### src/rtl/mcdt_formatter.sv
// mcdt_formatter
//   Downstream formatter for the multi-channel data transfer (mcdt) stream.
//   Words arriving on the unflow-controlled mcdt stream are buffered in one
//   FIFO per channel (ids 0..2). When a channel holds at least one packet's
//   worth of words, a round-robin arbiter selects it, the block requests the
//   downstream bus and, once granted, emits a fixed-length burst tagged with
//   channel id and length.
//
// Ports
//   clk_i         clock, rising edge
//   rstn_i        asynchronous active-low reset
//   mcdt_data_i   data word from mcdt
//   mcdt_val_i    data word valid (no backpressure)
//   mcdt_id_i     source channel 0..2 (3 is dropped silently)
//   pkt_len_i     packet length select: 00=4, 01=8, 10=16, 11=32 words
//   fmt_req_o     packet request to downstream
//   fmt_grant_i   downstream grant (honoured only while requesting)
//   fmt_chid_o    channel id of current packet (0 when idle)
//   fmt_length_o  word count of current packet (0 when idle)
//   fmt_data_o    packet data word (0 outside a burst)
//   fmt_start_o   first word of packet
//   fmt_end_o     last word of packet
//   ovf_o         sticky per-channel overflow flags
module mcdt_formatter #(
  parameter int unsigned DW    = 32,
  parameter int unsigned DEPTH = 32
) (
  input  logic          clk_i,
  input  logic          rstn_i,
  input  logic [DW-1:0] mcdt_data_i,
  input  logic          mcdt_val_i,
  input  logic [1:0]    mcdt_id_i,
  input  logic [1:0]    pkt_len_i,
  output logic          fmt_req_o,
  input  logic          fmt_grant_i,
  output logic [1:0]    fmt_chid_o,
  output logic [5:0]    fmt_length_o,
  output logic [DW-1:0] fmt_data_o,
  output logic          fmt_start_o,
  output logic          fmt_end_o,
  output logic [2:0]    ovf_o
);

  localparam int unsigned AW  = $clog2(DEPTH);
  localparam int unsigned CW  = AW + 1;
  localparam int unsigned NCH = 3;

  typedef enum logic [1:0] {
    IDLE,
    REQ,
    SEND
  } state_e;

  state_e        state_q;
  logic [1:0]    last_q;
  logic [1:0]    chid_q;
  logic [5:0]    len_q;
  logic [5:0]    wcnt_q;
  logic          req_q;
  logic          start_q;
  logic          end_q;

  logic [5:0]    len_dec;
  logic [NCH-1:0] push;
  logic [NCH-1:0] pop;
  logic [NCH-1:0] accept;
  logic [NCH-1:0] elig;
  logic [DW-1:0] head [NCH];
  logic [DW-1:0] head_sel;
  logic [1:0]    pick;
  logic          pick_vld;

  assign len_dec = 6'd4 << pkt_len_i;

  // Per-channel FIFO: storage, pointers, occupancy and sticky overflow flag.
  for (genvar c = 0; c < NCH; c++) begin : g_ch
    localparam logic [1:0] ID = 2'(c);

    logic [DW-1:0] mem_q [DEPTH];
    logic [AW-1:0] wptr_q;
    logic [AW-1:0] rptr_q;
    logic [CW-1:0] cnt_q;
    logic          ovf_q;

    assign push[c]   = mcdt_val_i && (mcdt_id_i == ID);
    assign pop[c]    = (state_q == SEND) && (chid_q == ID);
    // A full FIFO still takes the word when it is drained on the same edge.
    assign accept[c] = push[c] && ((cnt_q != CW'(DEPTH)) || pop[c]);
    assign elig[c]   = (cnt_q >= CW'(len_dec));
    assign head[c]   = mem_q[rptr_q];
    assign ovf_o[c]  = ovf_q;

    always_ff @(posedge clk_i or negedge rstn_i) begin
      if (!rstn_i) begin
        wptr_q <= '0;
        rptr_q <= '0;
        cnt_q  <= '0;
        ovf_q  <= 1'b0;
      end else begin
        if (accept[c]) wptr_q <= wptr_q + 1'b1;
        if (pop[c])    rptr_q <= rptr_q + 1'b1;
        case ({accept[c], pop[c]})
          2'b10:   cnt_q <= cnt_q + 1'b1;
          2'b01:   cnt_q <= cnt_q - 1'b1;
          default: cnt_q <= cnt_q;
        endcase
        if (push[c] && !accept[c]) ovf_q <= 1'b1;
      end
    end

    always_ff @(posedge clk_i) begin
      if (accept[c]) mem_q[wptr_q] <= mcdt_data_i;
    end
  end

  // Round-robin: search starts at the channel after the last one served.
  always_comb begin
    pick_vld = |elig;
    pick     = '0;
    case (last_q)
      2'd0: begin
        if      (elig[1]) pick = 2'd1;
        else if (elig[2]) pick = 2'd2;
        else              pick = 2'd0;
      end
      2'd1: begin
        if      (elig[2]) pick = 2'd2;
        else if (elig[0]) pick = 2'd0;
        else              pick = 2'd1;
      end
      default: begin
        if      (elig[0]) pick = 2'd0;
        else if (elig[1]) pick = 2'd1;
        else              pick = 2'd2;
      end
    endcase
  end

  always_comb begin
    head_sel = '0;
    case (chid_q)
      2'd0:    head_sel = head[0];
      2'd1:    head_sel = head[1];
      default: head_sel = head[2];
    endcase
  end

  always_ff @(posedge clk_i or negedge rstn_i) begin
    if (!rstn_i) begin
      state_q <= IDLE;
      last_q  <= 2'd2;
      chid_q  <= '0;
      len_q   <= '0;
      wcnt_q  <= '0;
      req_q   <= 1'b0;
      start_q <= 1'b0;
      end_q   <= 1'b0;
    end else begin
      case (state_q)
        IDLE: begin
          if (pick_vld) begin
            chid_q  <= pick;
            len_q   <= len_dec;
            last_q  <= pick;
            req_q   <= 1'b1;
            state_q <= REQ;
          end
        end
        REQ: begin
          if (fmt_grant_i) begin
            req_q   <= 1'b0;
            start_q <= 1'b1;
            end_q   <= 1'b0;
            wcnt_q  <= '0;
            state_q <= SEND;
          end
        end
        SEND: begin
          start_q <= 1'b0;
          if (wcnt_q == len_q - 6'd1) begin
            end_q   <= 1'b0;
            chid_q  <= '0;
            len_q   <= '0;
            state_q <= IDLE;
          end else begin
            wcnt_q <= wcnt_q + 6'd1;
            // wcnt_q indexes the word on the bus now; flag the one after it.
            end_q  <= (wcnt_q + 6'd2 == len_q);
          end
        end
        default: state_q <= IDLE;
      endcase
    end
  end

  assign fmt_req_o    = req_q;
  assign fmt_chid_o   = chid_q;
  assign fmt_length_o = len_q;
  assign fmt_start_o  = start_q;
  assign fmt_end_o    = end_q;
  assign fmt_data_o   = (state_q == SEND) ? head_sel : '0;

endmodule
### config.mk
export PLATFORM = asap7
export DESIGN_NAME = mcdt_formatter
export DESIGN_NICKNAME = d
export VERILOG_FILES = /design/src/rtl/mcdt_formatter.sv
export SDC_FILE = /design/constraint.sdc
export NUM_CORES = 2
export LEC_CHECK = 0
export BUFFER_PORTS_ARGS = -buffer_cell BUFx2_ASAP7_75t_R
export CAP_MARGIN = 20
export CORE_MARGIN = 3
export CORE_UTILIZATION = 55
export CORNER = WC
export CTS_BUF_LIST = BUFx4_ASAP7_75t_R
export DETAILED_ROUTE_END_ITERATION = 8
export GPL_ROUTABILITY_DRIVEN = 0
export PLACE_DENSITY = 0.76
export SLEW_MARGIN = 10
export SYNTH_ARGS = -nofsm -noshare
export SYNTH_HDL_FRONTEND = slang
export SYNTH_SLANG_ARGS = --single-unit
export TNS_END_PERCENT = 10
### constraint.sdc
# times in ps, capacitances in fF
create_clock -name clk_i -period 660 [get_ports clk_i]
set_input_delay 33 -clock clk_i [delete_from_list [all_inputs] [get_ports clk_i]]
set_output_delay 33 -clock clk_i [all_outputs]
set_load 1 [all_outputs]
### asap7_excerpts/config.mk
# Excerpt of asap7/config.mk
# A value set with ?= is a default, which the design's own settings replace.
export DONT_USE_CELLS          = *x1p*_ASAP7* *xp*_ASAP7*
export DONT_USE_CELLS          += SDF* ICG*
export IO_PLACER_H             ?= M4
export IO_PLACER_V             ?= M5
export MIN_ROUTING_LAYER       ?= M2
export MIN_CLK_ROUTING_LAYER   ?= M4
export MAX_ROUTING_LAYER       ?= M7
### asap7_excerpts/tech.lef
# Excerpt of asap7/lef/asap7_tech_1x_201209.lef
LAYER M1
  TYPE ROUTING ;
  DIRECTION VERTICAL ;
  PITCH 0.036 ;
  WIDTH 0.018 ;
END M1
LAYER M2
  TYPE ROUTING ;
  DIRECTION HORIZONTAL ;
  WIDTH 0.018 ;
  PITCH 0.045 0.036 ;
END M2
LAYER M3
  TYPE ROUTING ;
  DIRECTION VERTICAL ;
  PITCH 0.036 ;
  WIDTH 0.018 ;
END M3
LAYER M4
  TYPE ROUTING ;
  DIRECTION HORIZONTAL ;
  PITCH 0.048 ;
  WIDTH 0.024 ;
END M4
LAYER M5
  TYPE ROUTING ;
  DIRECTION VERTICAL ;
  PITCH 0.048 ;
  WIDTH 0.024 ;
END M5
LAYER M6
  TYPE ROUTING ;
  DIRECTION HORIZONTAL ;
  PITCH 0.064 ;
  WIDTH 0.032 ;
END M6
LAYER M7
  TYPE ROUTING ;
  DIRECTION VERTICAL ;
  PITCH 0.064 ;
  WIDTH 0.032 ;
  TYPE ROUTING ;
  DIRECTION VERTICAL ;
END M7
# Excerpt of asap7/lef/asap7sc7p5t_28_R_1x_220121a.lef
SITE asap7sc7p5t
  CLASS CORE ;
  SIZE 0.054 BY 0.270 ;
END asap7sc7p5t
### asap7_excerpts/setRC.tcl
# Excerpt of asap7/setRC.tcl
# Resistance in kohm and capacitance in fF, per um of wire. Final timing uses extracted values instead.
set_layer_rc -layer M2 -resistance 4.62311E-02 -capacitance 1.84542E-01
set_layer_rc -layer M3 -resistance 3.63251E-02 -capacitance 1.53955E-01
set_layer_rc -layer M4 -resistance 2.03083E-02 -capacitance 1.89434E-01
set_layer_rc -layer M5 -resistance 1.93005E-02 -capacitance 1.71593E-01
set_layer_rc -layer M6 -resistance 1.18619E-02 -capacitance 1.76146E-01
set_layer_rc -layer M7 -resistance 1.25311E-02 -capacitance 1.47030E-01
set_wire_rc -signal -resistance 3.23151E-02 -capacitance 1.73323E-01
set_wire_rc -clock -resistance 5.13971E-02 -capacitance 1.44549E-01
### asap7_excerpts/cells.lib
/* Parts of the Liberty data used for synthesis and timing (excerpt, values as in the source). It
   holds, for a selection of cell families, the type with the most total area after synthesis. Some
   cells of the worst setup path after synthesis are included. Some of that path's arcs have their
   delay table, with only the index points near the path's slews and loads. Of an arc's conditions,
   only those that set its delay on the path are kept. All files have the units and conditions of
   the first. Everything else is left out. */
/* asap7/lib/NLDM/asap7sc7p5t_AO_RVT_SS_nldm_211120.lib.gz */
library (asap7sc7p5t_AO_RVT_SS_nldm_211120) {
  delay_model : table_lookup;
  capacitive_load_unit (1,ff);
  leakage_power_unit : "1pW";
  time_unit : "1ps";
  voltage_unit : "1V";
  input_threshold_pct_fall : 50;
  input_threshold_pct_rise : 50;
  nom_temperature : 100;
  nom_voltage : 0.63;
  output_threshold_pct_fall : 50;
  output_threshold_pct_rise : 50;
  slew_lower_threshold_pct_fall : 10;
  slew_lower_threshold_pct_rise : 10;
  slew_upper_threshold_pct_fall : 90;
  slew_upper_threshold_pct_rise : 90;
  operating_conditions (PVT_0P63V_100C) {
    process : 1;
    temperature : 100;
    voltage : 0.63;
  }
  cell (AO21x1_ASAP7_75t_R) {
    area : 0.08748;
    leakage_power () {
      value : 1595.57;
    }
    pin (Y) {
      direction : output;
      function : "(A1 * A2) + (B)";
      max_capacitance : 46.08;
    }
    pin (A1) {
      direction : input;
      capacitance : 0.514506;
    }
    pin (A2) {
      direction : input;
      capacitance : 0.528252;
    }
    pin (B) {
      direction : input;
      capacitance : 0.529141;
    }
  }
}
/* asap7/lib/NLDM/asap7sc7p5t_INVBUF_RVT_SS_nldm_220122.lib.gz */
library (asap7sc7p5t_INVBUF_RVT_SS_nldm_211120) {
  lu_table_template (delay_template_7x7_x1) {
    variable_1 : input_net_transition;
    variable_2 : total_output_net_capacitance;
  }
  cell (BUFx2_ASAP7_75t_R) {
    area : 0.0729;
    leakage_power () {
      value : 1885.9;
    }
    pin (Y) {
      direction : output;
      function : "A";
      max_capacitance : 92.16;
    }
    pin (A) {
      direction : input;
      capacitance : 0.5065;
    }
  }
  cell (INVx2_ASAP7_75t_R) {
    area : 0.05832;
    pin (Y) {
      direction : output;
      function : "!A";
      max_capacitance : 92.16;
      timing () {
        related_pin : "A";
        timing_sense : negative_unate;
        timing_type : combinational;
        cell_fall (delay_template_7x7_x1) {
          index_1 ("20, 40, 80");
          index_2 ("1.44, 2.88, 5.76, 11.52");
          values ( \
            "12.669, 16.7959, 23.8112, 37.7325", \
            "17.0873, 22.8326, 31.5101, 45.5291", \
            "23.0666, 31.2309, 43.3065, 60.842" \
          );
        }
      }
    }
    pin (A) {
      direction : input;
      capacitance : 1.10936;
    }
  }
}
/* asap7/lib/NLDM/asap7sc7p5t_SEQ_RVT_SS_nldm_220123.lib */
library (asap7sc7p5t_SEQ_RVT_SS_nldm_220123) {
  lu_table_template (delay_template_7x7) {
    variable_1 : input_net_transition;
    variable_2 : total_output_net_capacitance;
  }
  cell (DFFASRHQNx1_ASAP7_75t_R) {
    area : 0.37908;
    pin (QN) {
      direction : output;
      function : "IQN";
      max_capacitance : 46.08;
      timing () {
        related_pin : "CLK";
        timing_sense : non_unate;
        timing_type : rising_edge;
        cell_rise (delay_template_7x7) {
          index_1 ("5, 10");
          index_2 ("2.88, 5.76");
          values ( \
            "97.0244, 119.339", \
            "98.8772, 121.191" \
          );
        }
      }
    }
    pin (CLK) {
      direction : input;
      capacitance : 0.433982;
    }
    pin (D) {
      direction : input;
      capacitance : 0.527811;
    }
    pin (RESETN) {
      direction : input;
      capacitance : 0.704025;
    }
    pin (SETN) {
      direction : input;
      capacitance : 1.02641;
    }
    ff (IQN,IQNN) {
      clear : "!SETN";
      clocked_on : "CLK";
      next_state : "!D";
      preset : "!RESETN";
    }
  }
  cell (DFFHQNx1_ASAP7_75t_R) {
    area : 0.2916;
    leakage_power () {
      value : 3148.24;
    }
    pin (QN) {
      direction : output;
      function : "IQN";
      max_capacitance : 46.08;
    }
    pin (CLK) {
      direction : input;
      capacitance : 0.446638;
    }
    pin (D) {
      direction : input;
      capacitance : 0.524726;
    }
    ff (IQN,IQNN) {
      clocked_on : "CLK";
      next_state : "!D";
    }
  }
}
/* asap7/lib/NLDM/asap7sc7p5t_SIMPLE_RVT_SS_nldm_211120.lib.gz */
library (asap7sc7p5t_SIMPLE_RVT_SS_nldm_211120) {
  lu_table_template (delay_template_7x7_x1) {
    variable_1 : input_net_transition;
    variable_2 : total_output_net_capacitance;
  }
  cell (AND2x2_ASAP7_75t_R) {
    area : 0.08748;
    leakage_power () {
      value : 2258.46;
    }
    pin (Y) {
      direction : output;
      function : "(A * B)";
      max_capacitance : 92.16;
    }
    pin (A) {
      direction : input;
      capacitance : 0.447496;
    }
    pin (B) {
      direction : input;
      capacitance : 0.490388;
    }
  }
  cell (NOR2x1_ASAP7_75t_R) {
    area : 0.08748;
    leakage_power () {
      value : 1352.53;
    }
    pin (Y) {
      direction : output;
      function : "(!A * !B)";
      max_capacitance : 46.08;
      timing () {
        related_pin : "A";
        timing_sense : negative_unate;
        timing_type : combinational;
        cell_fall (delay_template_7x7_x1) {
          index_1 ("20, 40");
          index_2 ("5.76, 11.52");
          values ( \
            "42.3532, 70.3399", \
            "49.8647, 77.89" \
          );
        }
      }
    }
    pin (A) {
      direction : input;
      capacitance : 0.940205;
    }
    pin (B) {
      direction : input;
      capacitance : 0.955654;
    }
  }
  cell (XNOR2x2_ASAP7_75t_R) {
    area : 0.16038;
    pin (Y) {
      direction : output;
      function : "(A * B) + (!A * !B)";
      max_capacitance : 92.16;
      timing () {
        related_pin : "B";
        timing_sense : negative_unate;
        timing_type : combinational;
        when : "!A";
        cell_rise (delay_template_7x7_x1) {
          index_1 ("5, 10, 20");
          index_2 ("1.44, 2.88, 5.76");
          values ( \
            "42.586, 47.8199, 57.4526", \
            "43.8185, 49.056, 58.6787", \
            "46.7809, 52.0103, 61.6559" \
          );
        }
      }
    }
    pin (A) {
      direction : input;
      capacitance : 0.902191;
    }
    pin (B) {
      direction : input;
      capacitance : 0.858791;
    }
  }
}
# The excerpt's cells in the synthesized netlist

Instances and area:

| cell type        | count  | area (um2) |
|---|---|---|
| DFFHQNx1         | 3,072  | 895.795 |
| AO21x1           | 4,587  | 401.271 |
| NOR2x1           | 3,099  | 271.101 |
| AND2x2           | 1,421  | 124.309 |
| BUFx2            | 1,186  | 86.459 |
| DFFASRHQNx1      | 70     | 26.536 |
| XNOR2x2          | 37     | 5.934 |
| INVx2            | 5      | 0.292 |
| other types (37) | 2,261  | 252.278 |
| all cells        | 15,738 | 2,063.974 |

# Worst setup path after synthesis, arc by arc

No wires, ideal clock.

Kind: register to register
Launch clock arrival: 0.0 ps

Arcs:

| cell type   | pins    | transitions | input slew (ps) | load capacitance (fF) | arc delay (ps) | output arrival (ps) |
|---|---|---|---|---|---|---|
| DFFASRHQNx1 | CLK->QN | rise->rise  | 0.0             | 2.92                  | 95.5           | 95.5 |
| INVx2       | A->Y    | rise->fall  | 62.7            | 4.55                  | 33.8           | 129.3 |
| NAND2x1     | A->Y    | fall->rise  | 36.4            | 4.29                  | 49.7           | 179.0 |
| OR3x1       | C->Y    | rise->rise  | 73.4            | 2.37                  | 50.2           | 229.1 |
| NOR2x1      | A->Y    | rise->fall  | 39.4            | 7.08                  | 56.0           | 285.2 |
| FAx1        | CI->CON | fall->rise  | 80.1            | 0.58                  | 46.8           | 332.0 |
| INVx1       | A->Y    | rise->fall  | 66.8            | 1.84                  | 32.3           | 364.3 |
| FAx1        | B->CON  | fall->rise  | 34.3            | 1.08                  | 44.3           | 408.7 |
| INVx1       | A->Y    | rise->fall  | 77.1            | 2.39                  | 39.2           | 447.9 |
| FAx1        | B->CON  | fall->rise  | 41.9            | 0.90                  | 44.2           | 492.1 |
| XNOR2x2     | A->Y    | rise->fall  | 73.5            | 0.49                  | 65.8           | 557.9 |
| AND2x2      | B->Y    | fall->fall  | 15.6            | 0.77                  | 29.9           | 587.9 |
| XNOR2x2     | B->Y    | fall->rise  | 12.5            | 0.53                  | 41.3           | 629.1 |

Arrival time: 629.1 ps
Data required time: 625.5 ps
Path slack: -3.7 ps

==> results.ini <==
[outcome]
outcome = complete, but fails checks
violations = negative setup slack

[clocking]
htreeDepth = 6
insertion_delay_ps = 268
cts.sinks = 3142
clkSlewWorstSetupHoldPaths_ps = 27
numCtsBuffers = 560
root_buffer = BUFx4
cts_tree = done
cts_buffer_depth = 4

[timing]
max-slew-margin-rel_pct = 14.4
maxSlewViolCount = 0
finalCritPeriodShare_pct = 142
finalSetupViolations = 49
max_slew.worst_pin.slew_ps = 274
finalHoldViolations = 0
fin_skew_ps = 33.2
setup_tns_ps = -8292
rsz0062_at_grt = true
min_period_ps = 938
setup_slack_ps = -278
fmax_ghz = 1.07

[synth]
synth.avg_cell_area_um2 = 0.131
synth_top_area_cell = DFFHQNx1
synthesis.area_um2 = 2060
ys_warn_count = 1
synthAdderAreaFrac_pct = 0.0692
synth.distinct_cells = 45
synth_compound_area_share_pct = 25.7
synth_xor_area_share_pct = 0.303
postSynth.asyncResetShare_pct = 2.23
yosysMostFrequentCell = AO21x1
ys_top_cells_by_count = AO21x1 (4,587), NOR2x1 (3,099), DFFHQNx1 (3,072)
ys_ff_latch = 3142
synth_seq_area_share_pct = 44.7
synth_comb_area_leader = compound AO/OA/AOI/OAI gates
synth_area_leaders = DFFHQNx1 (43%), AO21x1 (19%), NOR2x1 (13%)
synth_ff_type = DFFHQNx1
synth_simple_gate_area_share_pct = 22.4
synthCells = 15700
synth_top_area_share_pct = 43.4

[route]
drt_iter0_markers = 3681
ant_nets = 0
wl_um = 49900
wire_per_inst_um = 2.94
route.detailed.drc = 0
via_per_inst = 8.39
firstDrtPassIters = 5
num_vias = 142000

[setup_path]
worst-setup-path-type = register to output port
crit_family = compound AO/OA/AOI/OAI gates
timing.rr.start = state_q[0]
cp_max_fo = 54
cp.required_ps = 627
path_cells = BUFx6f -> BUFx10 -> AND2x2 -> AO21x1 -> AO22x1 -> OR3x1 -> AO21x1 -> AND4x1 -> AOI21x1 -> BUFx3
r2r_cells = 9
worstReg2RegEnd = g_ch[2].mem_q[4][30]
cpPeakStageDelay_ps = 106
worstSetupEndpointType = output port
crit_arrival_ps = 905
start_kind = register
crit_buf_inv = 3
slowest_stage = DFFASRHQNx1
cpMostUsedCell = AO21x1
rrSetupSlack_ps = -9

[pwr]
p_total_mw = 19.9
power_density_nw_per_um2 = 9210
power_leakage_nw = 27400
irDropWorstVdd_mv = 3.27

[cells_and_area]
multiInputGateArea_um2 = 1000
drive_gt1_share_pct = 24.8
fillerInstances = 18500
area_delta_synth_final_pct = 4.56
stdcell_area_um2 = 2160
register_area_um2 = 922
nets = 15900
antennaDiodeCount = 0

[die]
ios = 86
core-area_um2 = 3720
die_w_um = 67.3
dieArea_um2 = 4520
die_height_um = 67.3
core.rowCount = 225
start_util_pct = 55.5

[placed_design]
io_buffers = 83
hpwl_um = 31100
place_area_um2 = 2030
pre_cts_ws_ps = -18.3

[worst_hold_path]
min-delay-path-class = input pin to register
whs_path_depth = 7
min-delay-start = mcdt_data_i[2]
min_to = g_ch[2].mem_q[1][2]

[run]
maxCapViolations = 0

[global_route]
grt_pass1_wl_um = 72300
grt_pass1_vias = 124000
grt_use_total_pct = 12.6
grt_start_max_net_pins = 66
overflow = 0

==> through the flow <==
step           cells  hold WS [ps]  util, %
2_1_floorplan  15800         -9.84        -
3_3_place_gp   15700          67.0     54.7
3_5_place_dp   15700          66.9     54.7
4_1_cts        16900         0.366     57.9
5_1_grt        17000         0.317     58.1
6_report       17000          26.6     58.1
==> placed cells by master (no fill, tap or decap), drive strengths merged, types with 16 or more instances in the layout <==
master / n
AO21: 4668
NOR2: 3108
DFFHQN: 3072
BUF: 1935
AND2: 1421
AO22: 353
OR3: 286
AO221: 263
INV: 249
OA211: 176
AND3: 130
OR2: 129
NAND2: 107
DFFASRHQN: 70
TIEHI: 70
AND4: 42
AOI21: 37
XNOR2: 37
OA21: 30
OAI21: 16
==> worst register-to-register path, stage by stage (launching register included) <==
cell	delay (ps)
DFFASRHQNx1	108
BUFx2	42
BUFx2	31
AND4x2	79
OA211x2	79
AND3x1	61
AND3x1	77
BUFx2	91
NOR2x1	33
AO21x2	43
==> sequential cells by signal (all words and copies together), names as in the netlist, 3 cells and up <==
register and cells:
g_ch.cnt_q 18, g_ch.rptr_q 15, fmt_length_o 4, g_ch.wptr_q 15, g_ch.ovf_q 3, wcnt_q 6
g_ch.mem_q 3072
==> cell type report <==
cell class,instances,share of cell area (%)
Multi-Input combinational cell,10900,46.4
Sequential cell,3142,42.7
Timing Repair Buffer,1108,5.25
Clock buffer,827,3.91
Tap cell,677,0.915
Clock inverter,118,0.380
Inverter,132,0.300
Tie cell,72,0.146
==> repair_timing <==
| action | 4_1_cts | 5_1_grt |
|---|---|---|
| setup buffers | 7 | 13 |
| pin swaps | 19 | 35 |
| endpoints found under the setup margin | 37 | 401 |
| cloned | 0 | 10 |
| hold endpoints to repair | 3197 | 12 |
| hold buffers | 275 | 4 |
==> layer usage <==
| metal | wire length [um] | part of all wire [%] | GRT usage, % | vias up |
|---|---|---|---|---|
| M7 | 0 | 0 | 0 | - |
| M6 | 11 | 0.022 | 0 | 0 |
| M4 | 7410 | 15 | 3.47 | 1089 |
| M5 | 1450 | 2.9 | 2.53 | 10 |
| M1 | - | - | - | 53400 |
| M3 | 23500 | 47 | 25.3 | 10300 |
| M2 | 17500 | 35 | 30.0 | 77500 |
==> power breakdown <==
group | switching, mW | total, mW | internal [mW]
sequential | 1.19 | 8.94 | 7.73
combinational | 3.22 | 7.50 | 4.26
clock | 1.65 | 3.44 | 1.78
==> how the worst max path moves through the flow <==
stage                           start                to  slack (ps)  depth (start not counted)
finish              g_ch[1].rptr_q[0]    fmt_data_o[14]        -278                         10
global route        g_ch[2].rptr_q[0]     fmt_data_o[9]        -318                         12
CTS                 g_ch[2].rptr_q[0]    fmt_data_o[14]        -281                         10
detailed placement  g_ch[2].rptr_q[0]    fmt_data_o[14]         -18                         11
global placement    g_ch[2].rptr_q[0]    fmt_data_o[14]         -16                         11
floorplan                  state_q[1]  g_ch[2].cnt_q[4]          18                         12
==> logic make-up after synthesis <==
kind of cell / count (synthesis)
flops: 3142
buf+inv: 1715
other cells: 2
fa+ha+maj: 7
simple gates: 5252
xor+xnor: 39
compound gates: 5581
No activity file was read; power rests on OpenSTA's default activity.
